## config.mk

```make
export PLATFORM = ihp-sg13g2
export DESIGN_NAME = updown_counter
export DESIGN_NICKNAME = d
export VERILOG_FILES = /design/src/rtl/updown_counter.sv
export SDC_FILE = /design/constraint.sdc
export NUM_CORES = 1
export LEC_CHECK = 0
export ABC_CLOCK_PERIOD_IN_PS = 800
export BUFFER_PORTS_ARGS = -buffer_cell sg13g2_buf_2
export CAP_MARGIN = 20
export CORE_AREA = 18 18 81 84
export DETAILED_ROUTE_END_ITERATION = 12
export DIE_AREA = 0 0 99 102
export PLACE_DENSITY = 0.34
export RECOVER_POWER = 50
export SETUP_SLACK_MARGIN = 0.1
export SLEW_MARGIN = 5
export SYNTH_ARGS = -nofsm -noshare
export SYNTH_HDL_FRONTEND = slang
export SYNTH_SLANG_ARGS = --single-unit
```

## constraint.sdc

```tcl
create_clock -name clk -period 0.8 [get_ports clk]
set_input_delay 0.08 -clock clk [delete_from_list [all_inputs] [get_ports clk]]
set_output_delay 0.08 -clock clk [all_outputs]
set_load 0.1 [all_outputs]
```

## src/rtl/updown_counter.sv

```systemverilog
// WIDTH-bit up/down counter with asynchronous active-low clear.
// Define UPDOWN_COUNTER_RIPPLE_EN for the ripple-chain build; default is fully synchronous.
module updown_counter #(
  parameter int unsigned WIDTH = 8
) (
  input  logic             clk,
  input  logic             reset,
  input  logic             ud,
  output logic [WIDTH-1:0] count
);

`ifdef UPDOWN_COUNTER_RIPPLE_EN

  logic             dir;
  logic             bit0;
  logic [WIDTH-1:0] q;

  // Direction is retimed to the falling clk edge so it is stable while the chain ripples
  always_ff @(negedge clk or negedge reset) begin
    if (!reset) dir <= 1'b1;
    else        dir <= ud;
  end

  always_ff @(posedge clk or negedge reset) begin
    if (!reset) bit0 <= 1'b0;
    else        bit0 <= ~bit0;
  end

  assign q[0] = bit0;

  // Each stage uses two fixed-clock toggle flops (one per edge of the previous bit) and
  // XORs them, so the direction select is a data enable and never switches a clock.
  for (genvar i = 1; i < WIDTH; i++) begin : g_stage
    logic up_t;
    logic dn_t;

    always_ff @(negedge q[i-1] or negedge reset) begin
      if (!reset)   up_t <= 1'b0;
      else if (dir) up_t <= ~up_t;
    end

    always_ff @(posedge q[i-1] or negedge reset) begin
      if (!reset)    dn_t <= 1'b0;
      else if (!dir) dn_t <= ~dn_t;
    end

    assign q[i] = up_t ^ dn_t;
  end

  assign count = q;

`else

  always_ff @(posedge clk or negedge reset) begin
    if (!reset)  count <= '0;
    else if (ud) count <= count + WIDTH'(1);
    else         count <= count - WIDTH'(1);
  end

`endif

endmodule

```

## ihp-sg13g2_excerpts/config.mk

```make
# From ihp-sg13g2/config.mk (excerpt)
# The design's config.mk overrides what is set with ?=.
export DONT_USE_CELLS += \
sg13g2_lgcp_1 \
sg13g2_sighold \
sg13g2_slgcp_1 \
sg13g2_dfrbp_2
export CORE_MARGIN ?= 17.5
export PLACE_DENSITY ?= 0.65
export MIN_ROUTING_LAYER    ?= Metal2
export MAX_ROUTING_LAYER    ?= Metal5
```

## ihp-sg13g2_excerpts/tech.lef

```lef
# From ihp-sg13g2/lef/sg13g2_tech.lef (excerpt)
LAYER Metal2
  TYPE ROUTING ;
  DIRECTION VERTICAL ;
  PITCH 0.48 ;
  WIDTH 0.20 ;
END Metal2
LAYER Metal3
  TYPE ROUTING ;
  DIRECTION HORIZONTAL ;
  PITCH 0.42 ;
  WIDTH 0.20 ;
END Metal3
LAYER Metal4
  TYPE ROUTING ;
  DIRECTION VERTICAL ;
  PITCH 0.48 ;
  WIDTH 0.20 ;
END Metal4
LAYER Metal5
  TYPE ROUTING ;
  DIRECTION HORIZONTAL ;
  PITCH 0.42 ;
  WIDTH 0.20 ;
END Metal5
# From ihp-sg13g2/lef/sg13g2_stdcell.lef (excerpt)
SITE CoreSite
  CLASS CORE ;
  SIZE 0.48 BY 3.78 ;
END CoreSite
```

## ihp-sg13g2_excerpts/setRC.tcl

```tcl
# From ihp-sg13g2/setRC.tcl (excerpt)
# Resistance in kohm and capacitance in pF, per um of wire. Final timing uses extracted values instead.
set_layer_rc -layer Metal2 -resistance 2.53519E-03 -capacitance 1.69121E-04
set_layer_rc -layer Metal3 -resistance 1.54329E-03 -capacitance 1.82832E-04
set_layer_rc -layer Metal4 -resistance 6.31424E-04 -capacitance 1.66454E-04
set_layer_rc -layer Metal5 -resistance 6.84051E-04 -capacitance 8.57431E-05
set_wire_rc -signal -resistance 2.07259E-03 -capacitance 1.73072E-04
set_wire_rc -clock -resistance 2.48603E-03 -capacitance 1.44812E-04
```

## ihp-sg13g2_excerpts/cells.lib

```liberty
/* Parts of the Liberty data used for synthesis and timing (excerpt, values as in the source).
   Cells: for some kinds of gate, the type with the most total area after synthesis of run 1. It
   also covers part of the worst setup path after synthesis of run 1. Some of that path's arcs have
   their delay table, with only the index points near the path's slews and loads. Of an arc's
   conditions, only those that set its delay on the path are kept. Everything else is left out. */
/* ihp-sg13g2/lib/sg13g2_stdcell_typ_1p20V_25C.lib */
library (sg13g2_stdcell_typ_1p20V_25C) {
  delay_model : table_lookup;
  capacitive_load_unit (1,pf);
  leakage_power_unit : "1pW";
  time_unit : "1ns";
  voltage_unit : "1V";
  nom_temperature : 25;
  nom_voltage : 1.2;
  operating_conditions (sg13g2_stdcell_typ_1p20V_25C) {
    process : 1;
    temperature : 25;
    voltage : 1.2;
  }
  lu_table_template (TIMING_DELAY_7x7ds1) {
    variable_1 : input_net_transition;
    variable_2 : total_output_net_capacitance;
  }
  cell (sg13g2_a22oi_1) {
    area : 10.8486;
    cell_leakage_power : 138.865;
    pin (Y) {
      direction : "output";
      function : "!((A1*A2)+(B1*B2))";
      max_capacitance : 0.3;
    }
    pin (A1) {
      direction : "input";
      capacitance : 0.00310361;
    }
    pin (A2) {
      direction : "input";
      capacitance : 0.00309569;
    }
    pin (B1) {
      direction : "input";
      capacitance : 0.00303787;
    }
    pin (B2) {
      direction : "input";
      capacitance : 0.00301539;
    }
  }
  cell (sg13g2_and2_1) {
    area : 9.072;
    cell_leakage_power : 137.61;
    pin (X) {
      direction : "output";
      function : "(A*B)";
      max_capacitance : 0.3;
    }
    pin (A) {
      direction : "input";
      capacitance : 0.00254256;
    }
    pin (B) {
      direction : "input";
      capacitance : 0.00253612;
    }
  }
  cell (sg13g2_and4_2) {
    area : 16.3296;
    pin (X) {
      direction : "output";
      function : "(A*B*C*D)";
      max_capacitance : 0.6;
      timing () {
        related_pin : "D";
        timing_sense : positive_unate;
        timing_type : combinational;
        cell_rise (TIMING_DELAY_7x7ds1) {
          index_1 ("0.3294, 0.6408");
          index_2 ("0.001, 0.0468");
          values ( \
            "0.252832, 0.35552", \
            "0.306838, 0.415002" \
          );
        }
      }
    }
    pin (A) {
      direction : "input";
      capacitance : 0.00237367;
    }
    pin (B) {
      direction : "input";
      capacitance : 0.00249258;
    }
    pin (C) {
      direction : "input";
      capacitance : 0.00249039;
    }
    pin (D) {
      direction : "input";
      capacitance : 0.0024971;
    }
  }
  cell (sg13g2_dfrbpq_1) {
    area : 48.9888;
    cell_leakage_power : 510.516;
    pin (Q) {
      direction : "output";
      function : "IQ";
      max_capacitance : 0.3;
      timing () {
        related_pin : "CLK";
        timing_sense : non_unate;
        timing_type : rising_edge;
        cell_rise (TIMING_DELAY_7x7ds1) {
          index_1 ("0.0186, 0.0966");
          index_2 ("0.0648, 0.108, 0.18, 0.3");
          values ( \
            "0.336742, 0.456284, 0.655461, 0.98727", \
            "0.374646, 0.494267, 0.693571, 1.02603" \
          );
        }
      }
    }
    pin (CLK) {
      direction : "input";
      capacitance : 0.00276968;
    }
    pin (D) {
      direction : "input";
      capacitance : 0.00141962;
    }
    pin (RESET_B) {
      direction : "input";
      capacitance : 0.00508666;
    }
    ff (IQ,IQN) {
      clear : "RESET_B'";
      clocked_on : "CLK";
      next_state : "D";
    }
  }
  cell (sg13g2_mux2_1) {
    area : 18.144;
    pin (X) {
      direction : "output";
      function : "(!S*A0)+(S*A1)";
      max_capacitance : 0.3;
      timing () {
        related_pin : "A1";
        timing_sense : positive_unate;
        timing_type : combinational;
        cell_rise (TIMING_DELAY_7x7ds1) {
          index_1 ("0.0186, 0.0966, 0.174");
          index_2 ("0.001, 0.0234");
          values ( \
            "0.0739772, 0.147182", \
            "0.10688, 0.181721", \
            "0.128941, 0.206308" \
          );
        }
      }
    }
    pin (A0) {
      direction : "input";
      capacitance : 0.00278055;
    }
    pin (A1) {
      direction : "input";
      capacitance : 0.00288461;
    }
    pin (S) {
      direction : "input";
      capacitance : 0.00505031;
    }
  }
  cell (sg13g2_nor4_2) {
    area : 21.7728;
    cell_leakage_power : 199.535;
    pin (Y) {
      direction : "output";
      function : "!(A+B+C+D)";
      max_capacitance : 0.6;
    }
    pin (A) {
      direction : "input";
      capacitance : 0.00575888;
    }
    pin (B) {
      direction : "input";
      capacitance : 0.00571716;
    }
    pin (C) {
      direction : "input";
      capacitance : 0.00567206;
    }
    pin (D) {
      direction : "input";
      capacitance : 0.00553397;
    }
  }
  cell (sg13g2_xnor2_1) {
    area : 14.5152;
    cell_leakage_power : 194.767;
    pin (Y) {
      direction : "output";
      function : "!(A^B)";
      max_capacitance : 0.3;
    }
    pin (A) {
      direction : "input";
      capacitance : 0.00562179;
    }
    pin (B) {
      direction : "input";
      capacitance : 0.00508831;
    }
  }
  cell (sg13g2_xor2_1) {
    area : 14.5152;
    pin (X) {
      direction : "output";
      function : "(A^B)";
      max_capacitance : 0.3;
      timing () {
        related_pin : "B";
        timing_sense : positive_unate;
        timing_type : combinational;
        when : "!A";
        cell_rise (TIMING_DELAY_7x7ds1) {
          index_1 ("0.0186, 0.0966, 0.174");
          index_2 ("0.001, 0.0234");
          values ( \
            "0.0748588, 0.203347", \
            "0.106176, 0.236836", \
            "0.127468, 0.258204" \
          );
        }
      }
    }
    pin (A) {
      direction : "input";
      capacitance : 0.00574527;
    }
    pin (B) {
      direction : "input";
      capacitance : 0.00513561;
    }
  }
}
```

-- The excerpt's cells in the synthesized netlist of run 1
- cells by type (library cell ; number ; area (um2)):
    dfrbpq_1 ; 8 ; 391.9
    xnor2_1 ; 6 ; 87.1
    a22oi_1 ; 3 ; 32.5
    xor2_1 ; 2 ; 29.0
    nor4_2 ; 1 ; 21.8
    and2_1 ; 2 ; 18.1
    mux2_1 ; 1 ; 18.1
    and4_2 ; 1 ; 16.3
    types not in the excerpt (7) ; 9 ; 85.3
    total ; 33 ; 700.2

-- Slew, load and delay along the worst setup path after synthesis of run 1
No wires, ideal clock.
- kind: register to register
- launch clock arrival: 0.0000 ns
- arc by arc (library cell ; timing arc ; edges ; input transition (ns) ; load (pF) ; cell delay (ns) ; output arrival (ns)):
    dfrbpq_1 ; CLK->Q ; rise->rise ; 0.0000 ; 0.1220 ; 0.4859 ; 0.4859
    and4_2 ; D->X ; rise->rise ; 0.4985 ; 0.0152 ; 0.3149 ; 0.8008
    mux2_1 ; A1->X ; rise->rise ; 0.0754 ; 0.0052 ; 0.1120 ; 0.9127
    xor2_1 ; B->X ; rise->rise ; 0.0469 ; 0.0014 ; 0.0886 ; 1.0013
- data arrival time: 1.0013 ns
- required time: 0.6613 ns
- slack: -0.3399 ns

==> results.py, run 1 <==
metrics = {
    "outcome": {
        "status": "complete, no violations",
    },
    "worst_setup_path": {
        "r2r_slack_ns": 0.04,
        "cp_cell_sequence": "nor4_2, buf_2, mux2_1, xor2_1",
        "critPathLaunchType": "register",
        "r2r_end": "count[4]$_DFF_PN0_",
        "crit_required_ns": 0.84,
        "r2r-start": "count[2]$_DFF_PN0_",
        "path_class": "reg2reg",
        "worstSetupEndpointType": "register",
        "cp_data_arrival_time_ns": 0.80,
        "rr_worst_depth": 4,
        "cp_slowest_stage_delay_ns": 0.20,
        "cp_max_fo": 5,
        "slowest_stage": "dfrbpq_2",
    },
    "floorplanning": {
        "start_util": 0.175,
        "die-area_um2": 10100,
        "num_rows": 17,
        "ioPinCount": 11,
        "taps": 0,
        "die_x_um": 99,
        "core-area_um2": 4010,
        "die_h_um": 102,
    },
    "global_route": {
        "grt_pass1_vias": 343,
        "groute.usage.overall": 0.0219,
        "grt_pass1_wl_um": 2260,
        "grt.overflow.total": 0,
        "grt_max_degree": 9,
        "antenna_found_initial": 0,
    },
    "timing": {
        "setup_viol": 0,
        "rsz0062_at_grt": "yes",
        "worst_pin_slew_ns": 0.231,
        "final.setup.worst_slack_ns": 0.0373,
        "slew_headroom": 0.908,
        "final-max-slew-violation-count": 0,
        "drv_fanout": 0,
        "period_minus_slack_ns": 0.763,
        "hold_viol_final": 0,
        "clock_skew_ns": 0.00178,
        "timing.setup.tns_ns": 0,
        "finalCritPeriodShare": 0.953,
        "hold_ws_ns": 0.184,
        "max_freq_mhz": 1310,
    },
    "detailed_routing": {
        "drtAntennaViolNets": 0,
        "routed_wl_um": 1320,
        "first_pass_iters": 4,
        "num_vias": 313,
        "drc": 0,
        "via_per_inst": 5.59,
        "drtIter0Drc": 37,
        "post_drt_wl_per_cell_um": 23.5,
    },
    "finish": {
        "final_cell_mix": "buf_2 (7), dfrbpq_2 (7), xnor2_1 (6), buf_1 (6), buf_16 (4)",
        "num-fill-cells": 284,
        "largest-register": "count",
        "largest_register_ffs": 8,
        "drive_above_1_share": 0.464,
        "fin_nets": 60,
        "syn_to_final_growth_pct": 59.3,
        "reg.largest.list": "count (8)",
        "final_cell_count_no_fill": 56,
        "finish.instance_area_um2": 1120,
        "antenna_cells": 0,
        "post-route-util": 0.278,
    },
    "power": {
        "p_total_mw": 2.58,
        "p_leak_nw": 189,
        "p_int_mw": 1.55,
        "switching_share": 0.399,
        "pwr-share-seq": 0.368,
        "power_density_nw_per_um2": 2310,
        "peakVddDrop_v": 0.00796,
        "clkPwrFrac": 0.071,
        "switching_power_mw": 1.03,
        "p_comb_frac": 0.561,
    },
    "clock_tree": {
        "htreeDepth": 1,
        "cts_tree": "built",
        "cts_inserted_buffers": 3,
        "clock_latency_ns": 0.15,
        "clock_path_buffers": 2,
        "clkSlewWorstSetupHoldPaths_ns": 0.05,
        "cts_hold_buf": 0,
        "cts_sinks": 8,
        "cts-root-buf": "buf_2",
    },
    "worst_hold_path": {
        "hold_path.startpoint": "ud",
        "hp-class": "in2reg",
        "hold_path_end": "count[1]$_DFF_PN0_",
        "min_delay_path_depth": 3,
    },
    "place": {
        "dp_slack_ns": 0.00428,
        "place.gp.congestion": 0.473,
        "dp_hpwl_um": 963,
        "port_buffers": 10,
        "place_inst": 48,
        "place_area_um2": 840,
    },
    "synth": {
        "synth_nets": 36,
        "synth-seq-cells": 8,
        "synth_area_per_cell_um2": 21.2,
        "ys_warn_count": 1,
        "synth-seq-area-share": 0.560,
        "synth_cell_types": 15,
        "syn-cell-area_um2": 700,
        "netlist_instances": 33,
    },
    "flow_run": {
        "maxCapViolCount": 0,
    },
}
## final cells by class
cell class	instances	area [um^2]	share of cell area
inverters	1	5.44	0.00488
multi-input cells	24	303	0.272
clock buffers	4	34.5	0.0309
flip-flops and latches	8	405	0.363
repair buffers	19	368	0.330
## cells by family after synthesis
logic type | Yosys count | synth area share
AND/OR/NAND/NOR | 11 | 0.181
XOR/XNOR | 8 | 0.166
flip-flops | 8 | 0.560
AO/OA/AOI/OAI | 4 | 0.0594
multiplexers | 1 | 0.0259
buffers and inverters | 1 | 0.00777
## metal layers
| layer | GRT usage | vias to the layer above | wire [um] |
|---|---|---|---|
| Metal2 | 0.0480 | 137 | 685 |
| Metal1 | - | 172 | - |
| Metal3 | 0.0401 | 4 | 622 |
| Metal5 | 0 | - | 0 |
| Metal4 | 0 | 0 | 9 |
## how the worst max path moves through the flow
stage | slack, ns | to | startpoint
after floorplan | -0.12 | count[4]$_DFF_PN0_ | count[1]$_DFF_PN0_
after global placement | 0.01 | count[4]$_DFF_PN0_ | count[2]$_DFF_PN0_
after detailed placement | 0.004 | count[4]$_DFF_PN0_ | count[2]$_DFF_PN0_
after CTS | 0.03 | count[4]$_DFF_PN0_ | count[0]$_DFF_PN0_
after global routing | -0.02 | count[4]$_DFF_PN0_ | count[2]$_DFF_PN0_
final | 0.04 | count[4]$_DFF_PN0_ | count[2]$_DFF_PN0_
## power groups by stage
stage / Sequential (mW) / Clock [mW] / Combinational, mW
after detailed placement: 0.954 / 0 / 0.999
after CTS: 0.938 / 0.190 / 1.16
after global placement: 0.949 / 0 / 1.01
after floorplan: 1.53 / 0 / 0.190
after global routing: 0.977 / 0.214 / 1.52
final: 0.948 / 0.183 / 1.45
## repair_timing
item	4_1_cts	5_1_grt
setup buffers	3	1
setup endpoints to repair	12	15
gates resized for setup	10	13
pin swaps	2	1
## worst max-delay path: cells and delay by family, from the launching register on
family,cells,cell delay (ns)
xor gates and xnor gates,1,0.09
muxes,1,0.11
and+or+nand+nor,1,0.12
DFF,1,0.20
buffers and inverters,1,0.12
## cell usage after synthesis, drive strengths merged
cell type	n	area (um^2)
dfrbpq	8	392
xnor2	6	87.1
a22oi	3	32.5
and2	2	18.1
and4	2	30.8
nor2	2	14.5
nor3	2	18.1
nor4	2	32.7
xor2	2	29.0
a21oi	1	9.07
and3	1	12.7
inv	1	5.44
mux2	1	18.1
No activity file was read; power rests on OpenSTA's default activity.
==> inputs of run 2 (changes only) <==
--- a/config.mk
+++ b/config.mk
@@ -13,7 +13,7 @@
 export DIE_AREA = 0 0 99 102
 export PLACE_DENSITY = 0.34
 export RECOVER_POWER = 50
-export SETUP_SLACK_MARGIN = 0.1
+export SETUP_SLACK_MARGIN = 0.15
 export SLEW_MARGIN = 5
 export SYNTH_ARGS = -nofsm -noshare
 export SYNTH_HDL_FRONTEND = slang
==> run 2 against run 1 <==
  * Critical path depth is the same
  * Maximum frequency grew 0.30%
  * Non-clock buffer count grew 3
  * Largest power group unchanged
==> results.py, run 2 (synthesized netlist as in run 1, its figures left out) <==
metrics = {
    "clock_tree": {
        "cts-root-buf": "buf_2",
        "cts_tree": "built",
        "cts_hold_buf": 0,
        "clock_path_buffers": 2,
        "clock_latency_ns": 0.15,
        "clkSlewWorstSetupHoldPaths_ns": 0.05,
        "cts_sinks": 8,
        "cts_inserted_buffers": 3,
        "htreeDepth": 1,
    },
    "finish": {
        "num-fill-cells": 282,
        "final_cell_count_no_fill": 59,
        "fin_nets": 63,
        "reg.largest.list": "count (8)",
        "antenna_cells": 0,
        "multiInputGateArea_um2": 303,
        "drive_above_1_share": 0.441,
        "largest-register": "count",
        "seqCellArea_um2": 405,
        "final_cell_mix": "buf_1 (9), dfrbpq_2 (7), xnor2_1 (6), buf_2 (6), buf_8 (6)",
        "post-route-util": 0.292,
        "final_common_cell": "buf_1",
        "syn_to_final_growth_pct": 67.1,
        "largest_register_ffs": 8,
    },
    "worst_setup_path": {
        "slowest_stage": "dfrbpq_2",
        "cp_slowest_stage_delay_ns": 0.20,
        "cp_data_arrival_time_ns": 0.80,
        "cp_cell_sequence": "nor4_2, buf_2, mux2_1, xor2_1",
        "critPathBufInv": 1,
        "crit_required_ns": 0.84,
        "critical-path-top-delay-family": "flip-flops",
        "rr_worst_depth": 4,
        "r2r_slack_ns": 0.04,
        "cp_max_fo": 5,
        "path_class": "reg2reg",
        "worstSetupEndpointType": "register",
        "worst-path-stages": 4,
        "critPathLaunchType": "register",
    },
    "timing": {
        "rsz0062_at_grt": "yes",
        "setup_viol": 0,
        "worst_pin_slew_ns": 0.231,
        "clock_skew_ns": 0.00139,
        "timing.setup.tns_ns": 0,
        "final-max-slew-violation-count": 0,
        "period_minus_slack_ns": 0.760,
        "finalCritPeriodShare": 0.951,
        "hold_viol_final": 0,
        "hold_ws_ns": 0.184,
        "slew_headroom": 0.908,
        "max_freq_mhz": 1320,
        "drv_fanout": 0,
    },
    "detailed_routing": {
        "via_per_inst": 5.53,
        "num_vias": 326,
        "drc": 0,
        "first_pass_iters": 4,
        "routed_wl_um": 1340,
        "post_drt_wl_per_cell_um": 22.7,
        "drtAntennaViolNets": 0,
        "drtIter0Drc": 40,
    },
    "global_route": {
        "grt_pass1_vias": 351,
        "groute.usage.overall": 0.0222,
        "grt_max_degree": 9,
        "grt_pass1_wl_um": 2310,
        "grt.overflow.total": 0,
        "antenna_found_initial": 0,
    },
    "floorplanning": {
        "ioPinCount": 11,
        "num_rows": 17,
        "start_util": 0.175,
        "taps": 0,
        "die_x_um": 99,
        "core-area_um2": 4010,
        "die-area_um2": 10100,
        "die_h_um": 102,
    },
    "worst_hold_path": {
        "hp-class": "in2reg",
        "min_delay_path_depth": 3,
    },
    "outcome": {
        "status": "complete, no violations",
    },
    "power": {
        "power_density_nw_per_um2": 2310,
        "switching_power_mw": 1.05,
        "switching_share": 0.390,
        "clkPwrFrac": 0.068,
        "p_comb_frac": 0.580,
        "pwr-share-seq": 0.353,
        "peakVddDrop_v": 0.00798,
        "p_int_mw": 1.64,
        "p_leak_nw": 186,
    },
    "place": {
        "dp_hpwl_um": 963,
        "place.gp.congestion": 0.473,
        "port_buffers": 10,
        "place_inst": 48,
    },
    "flow_run": {
        "maxCapViolCount": 0,
    },
}
## run 2: metal layers
metal | part of all wire | GRT usage | routed length, um
Metal5 | 0 | 0 | 0
Metal2 | 0.52 | 0.0489 | 703
Metal3 | 0.47 | 0.0405 | 624
Metal4 | 0.0090 | 0 | 12
## run 2: power groups by stage
stage / Sequential, mW / Clock, mW / Combinational (mW)
after floorplan: 1.53 / 0 / 0.190
after global placement: 0.949 / 0 / 1.01
after detailed placement: 0.954 / 0 / 0.999
after CTS: 0.951 / 0.190 / 1.31
after global routing: 0.977 / 0.214 / 1.64
final: 0.952 / 0.182 / 1.56
## run 2: timing repair
| action | CTS | global route |
|---|---|---|
| pin swaps | 2 | 1 |
| endpoints found under the setup margin | 15 | 14 |
| setup buffers | 4 | 3 |
| resized for setup | 16 | 11 |
| gates cloned | 0 | 0 |
## run 2: through the flow
step	power, mW	setup slack (ns)	instance area (um^2)
floorplan	1.72	-0.124	713
global placement	1.95	0.0131	840
detailed placement	1.95	0.00428	840
CTS	2.45	0.0260	1030
global route	2.83	-0.0198	1170
finish	2.70	0.0396	1170
## run 2: path summary, 6_finish.rpt
check / startpoint / endpoint
min in group asynchronous: reset / count[3]$_DFF_PN0_
max in group asynchronous: reset / count[7]$_DFF_PN0_
min reg2reg: count[7]$_DFF_PN0_ / count[7]$_DFF_PN0_
min: ud / count[1]$_DFF_PN0_
max reg2reg: count[2]$_DFF_PN0_ / count[4]$_DFF_PN0_
max: count[2]$_DFF_PN0_ / count[4]$_DFF_PN0_
## run 2: cell type report
class | count | area share
Timing Repair Buffer | 22 | 0.361
Sequential cell | 8 | 0.346
Multi-Input combinational cell | 24 | 0.259
Clock buffer | 4 | 0.0295
Inverter | 1 | 0.00465
## run 2: worst min-delay path, cell delays in order
cell and delay (ns):
buf_2 0.07, buf_1 0.09, xnor2_1 0.06
==> inputs of run 3 (changes only) <==
--- a/config.mk
+++ b/config.mk
@@ -5,13 +5,14 @@
 export SDC_FILE = /design/constraint.sdc
 export NUM_CORES = 1
 export LEC_CHECK = 0
+export ABC_AREA = 1
 export ABC_CLOCK_PERIOD_IN_PS = 800
 export BUFFER_PORTS_ARGS = -buffer_cell sg13g2_buf_2
 export CAP_MARGIN = 20
 export CORE_AREA = 18 18 81 84
 export DETAILED_ROUTE_END_ITERATION = 12
 export DIE_AREA = 0 0 99 102
-export PLACE_DENSITY = 0.34
+export PLACE_DENSITY = 0.41
 export RECOVER_POWER = 50
 export SETUP_SLACK_MARGIN = 0.15
 export SLEW_MARGIN = 5
==> run 3 against run 2 <==
  * The flow now finishes with violations (setup timing)
  * Highest routed layer is now Metal3
  * Synthesized cell count grew 85%
  * Critical path type unchanged
  * Utilization up 6.5 points
  * Combinational power up 9%
  * Sequential share of layout area is 6.4 points lower
  * Die area unchanged
  * Power increased by 2.8%
  * Register-to-register slack lost 0.15 ns
==> results.py, run 3 <==
metrics = {
    "outcome": {
        "status": "complete, but fails checks",
        "violations": "setup timing",
    },
    "clock_tree": {
        "cts_hold_buf": 0,
        "clkSlewWorstSetupHoldPaths_ns": 0.06,
        "cts-root-buf": "buf_2",
        "cts_tree": "built",
        "cts_sinks": 8,
        "clock_latency_ns": 0.15,
        "clock_path_buffers": 2,
        "cts_inserted_buffers": 3,
        "htreeDepth": 1,
    },
    "finish": {
        "largest_register_ffs": 8,
        "multiInputGateArea_um2": 423,
        "fin_nets": 104,
        "antenna_cells": 0,
        "largest-register": "count",
        "reg.largest.list": "count (8)",
        "final_common_cell": "buf_1",
        "drive_above_1_share": 0.360,
        "final_cell_mix": "buf_1 (21), inv_1 (9), buf_8 (9)",
        "syn_to_final_growth_pct": 55.0,
        "finish.instance_area_um2": 1430,
        "num-fill-cells": 274,
        "seqCellArea_um2": 403,
        "post-route-util": 0.357,
    },
    "power": {
        "power_density_nw_per_um2": 1940,
        "peakVddDrop_v": 0.0137,
        "p_leak_nw": 170,
        "p_total_mw": 2.77,
    },
    "timing": {
        "rsz0062_at_grt": "yes",
        "period_minus_slack_ns": 0.909,
        "clock_skew_ns": 0.00547,
        "worst_pin_slew_ns": 0.245,
        "hold_viol_final": 0,
        "final-max-slew-violation-count": 0,
        "setup_viol": 5,
        "finalCritPeriodShare": 1.14,
        "slew_headroom": 0.902,
        "final.setup.worst_slack_ns": -0.109,
        "max_freq_mhz": 1100,
        "drv_fanout": 0,
        "hold_ws_ns": 0.295,
    },
    "synth": {
        "synth_nets": 64,
        "ys.flop_type": "dfrbpq_1",
        "synth_common_cells": "inv_1 (9), dfrbpq_1 (8), nand3_1 (8)",
        "yosysMostFrequentCell": "inv_1",
        "syn-cell-area_um2": 924,
        "synth_area_per_cell_um2": 15.1,
        "synthTopCellsByArea": "dfrbpq_1 (42%), nand3_1 (7.9%), xnor2_1 (7.9%)",
        "synth_cell_types": 18,
        "synth-seq-cells": 8,
        "synth-seq-area-share": 0.424,
        "synth_top_area_cell": "dfrbpq_1",
        "ys_warn_count": 1,
        "netlist_instances": 61,
        "yosysTopAreaCellShare": 0.424,
    },
    "place": {
        "dp_hpwl_um": 1300,
        "place_area_um2": 1160,
        "port_buffers": 10,
        "place.gp.congestion": 0.470,
        "dp_slack_ns": -0.112,
    },
    "worst_setup_path": {
        "cp_data_arrival_time_ns": 0.95,
        "cp_max_fo": 3,
        "crit_required_ns": 0.84,
        "r2r-start": "count[1]$_DFF_PN0_",
        "path_class": "reg2reg",
        "critPathLaunchType": "register",
        "worstSetupEndpointType": "register",
        "crit_start": "count[1]$_DFF_PN0_",
    },
    "detailed_routing": {
        "drc": 0,
        "via_per_inst": 4.66,
        "drtIter0Drc": 27,
        "drtAntennaViolNets": 0,
        "first_pass_iters": 4,
        "num_vias": 466,
        "post_drt_wl_per_cell_um": 17.0,
        "routed_wl_um": 1700,
    },
    "floorplanning": {
        "core-area_um2": 4010,
        "start_util": 0.230,
        "ioPinCount": 11,
        "num_rows": 17,
        "die_x_um": 99,
        "die-area_um2": 10100,
        "die_h_um": 102,
        "taps": 0,
    },
    "global_route": {
        "grt_pass1_vias": 489,
        "grt_max_degree": 9,
        "groute.usage.overall": 0.0245,
        "grt.overflow.total": 0,
        "antenna_found_initial": 0,
        "grt_pass1_wl_um": 2680,
    },
    "worst_hold_path": {
        "hp-class": "in2async",
    },
    "flow_run": {
        "maxCapViolCount": 0,
    },
}
[run 3: final timing paths]
kind,end,slack [ns],cells past startpoint
worst min-delay path,count[5]$_DFF_PN0_,0.29,1
worst max register to register,count[7]$_DFF_PN0_,-0.11,10
worst max-delay path,count[7]$_DFF_PN0_,-0.11,10
max in group asynchronous,count[2]$_DFF_PN0_,0.48,1
min in group clk,count[7]$_DFF_PN0_,0.33,2
worst min register to register,count[7]$_DFF_PN0_,0.33,2
[run 3: repair_timing]
| action | in CTS | in global routing |
|---|---|---|
| pin swaps | 2 | 3 |
| setup buffers | 3 | 3 |
| endpoints found under the setup margin | 15 | 12 |
| gates cloned | 0 | 0 |
| gates resized for setup | 17 | 8 |
[run 3: logic make-up (layout without fill, tap and decap cells)]
kind of cell,count (synthesis),count (layout),synth area share
and+or+nand+nor,30,30,0.285
xor gates and xnor gates,8,8,0.126
AOI/OAI and AO/OA,3,3,0.0354
DFF,8,8,0.424
buffers and inverters,12,51,0.130
[run 3: worst max-delay path: stages (launching register included)]
cell and delay (ns):
dfrbpq_2 0.20, inv_4 0.03, nand2_2 0.06, a21oi_2 0.09, nand2_2 0.07, nand4_1 0.05
buf_2 0.09, nand2_2 0.06, nand2b_1 0.05, nand3_1 0.07, nand2_1 0.04
[run 3: stage by stage]
step                      cells  TNS (ns)
final                       100    -0.321
after floorplan              61    -0.703
after global placement       90    -0.269
after detailed placement     90    -0.374
after CTS                    97    -0.406
after global routing        100    -0.746
[run 3: where the power goes]
group / switching [mW] / internal, mW
clock: 0.0934 / 0.0883
sequential: 0.109 / 0.786
combinational: 0.914 / 0.783
[run 3: routing by layer]
layer	track usage	wire length [um]
Metal5	0	0
Metal4	0	0
Metal3	0.0465	784
Metal2	0.0517	910
[run 3: area by class of cell]
cell class | count | area share
Clock buffer | 4 | 0.0241
Multi-Input combinational cell | 41 | 0.295
Sequential cell | 8 | 0.281
Timing Repair Buffer | 36 | 0.345
Inverter | 11 | 0.0545
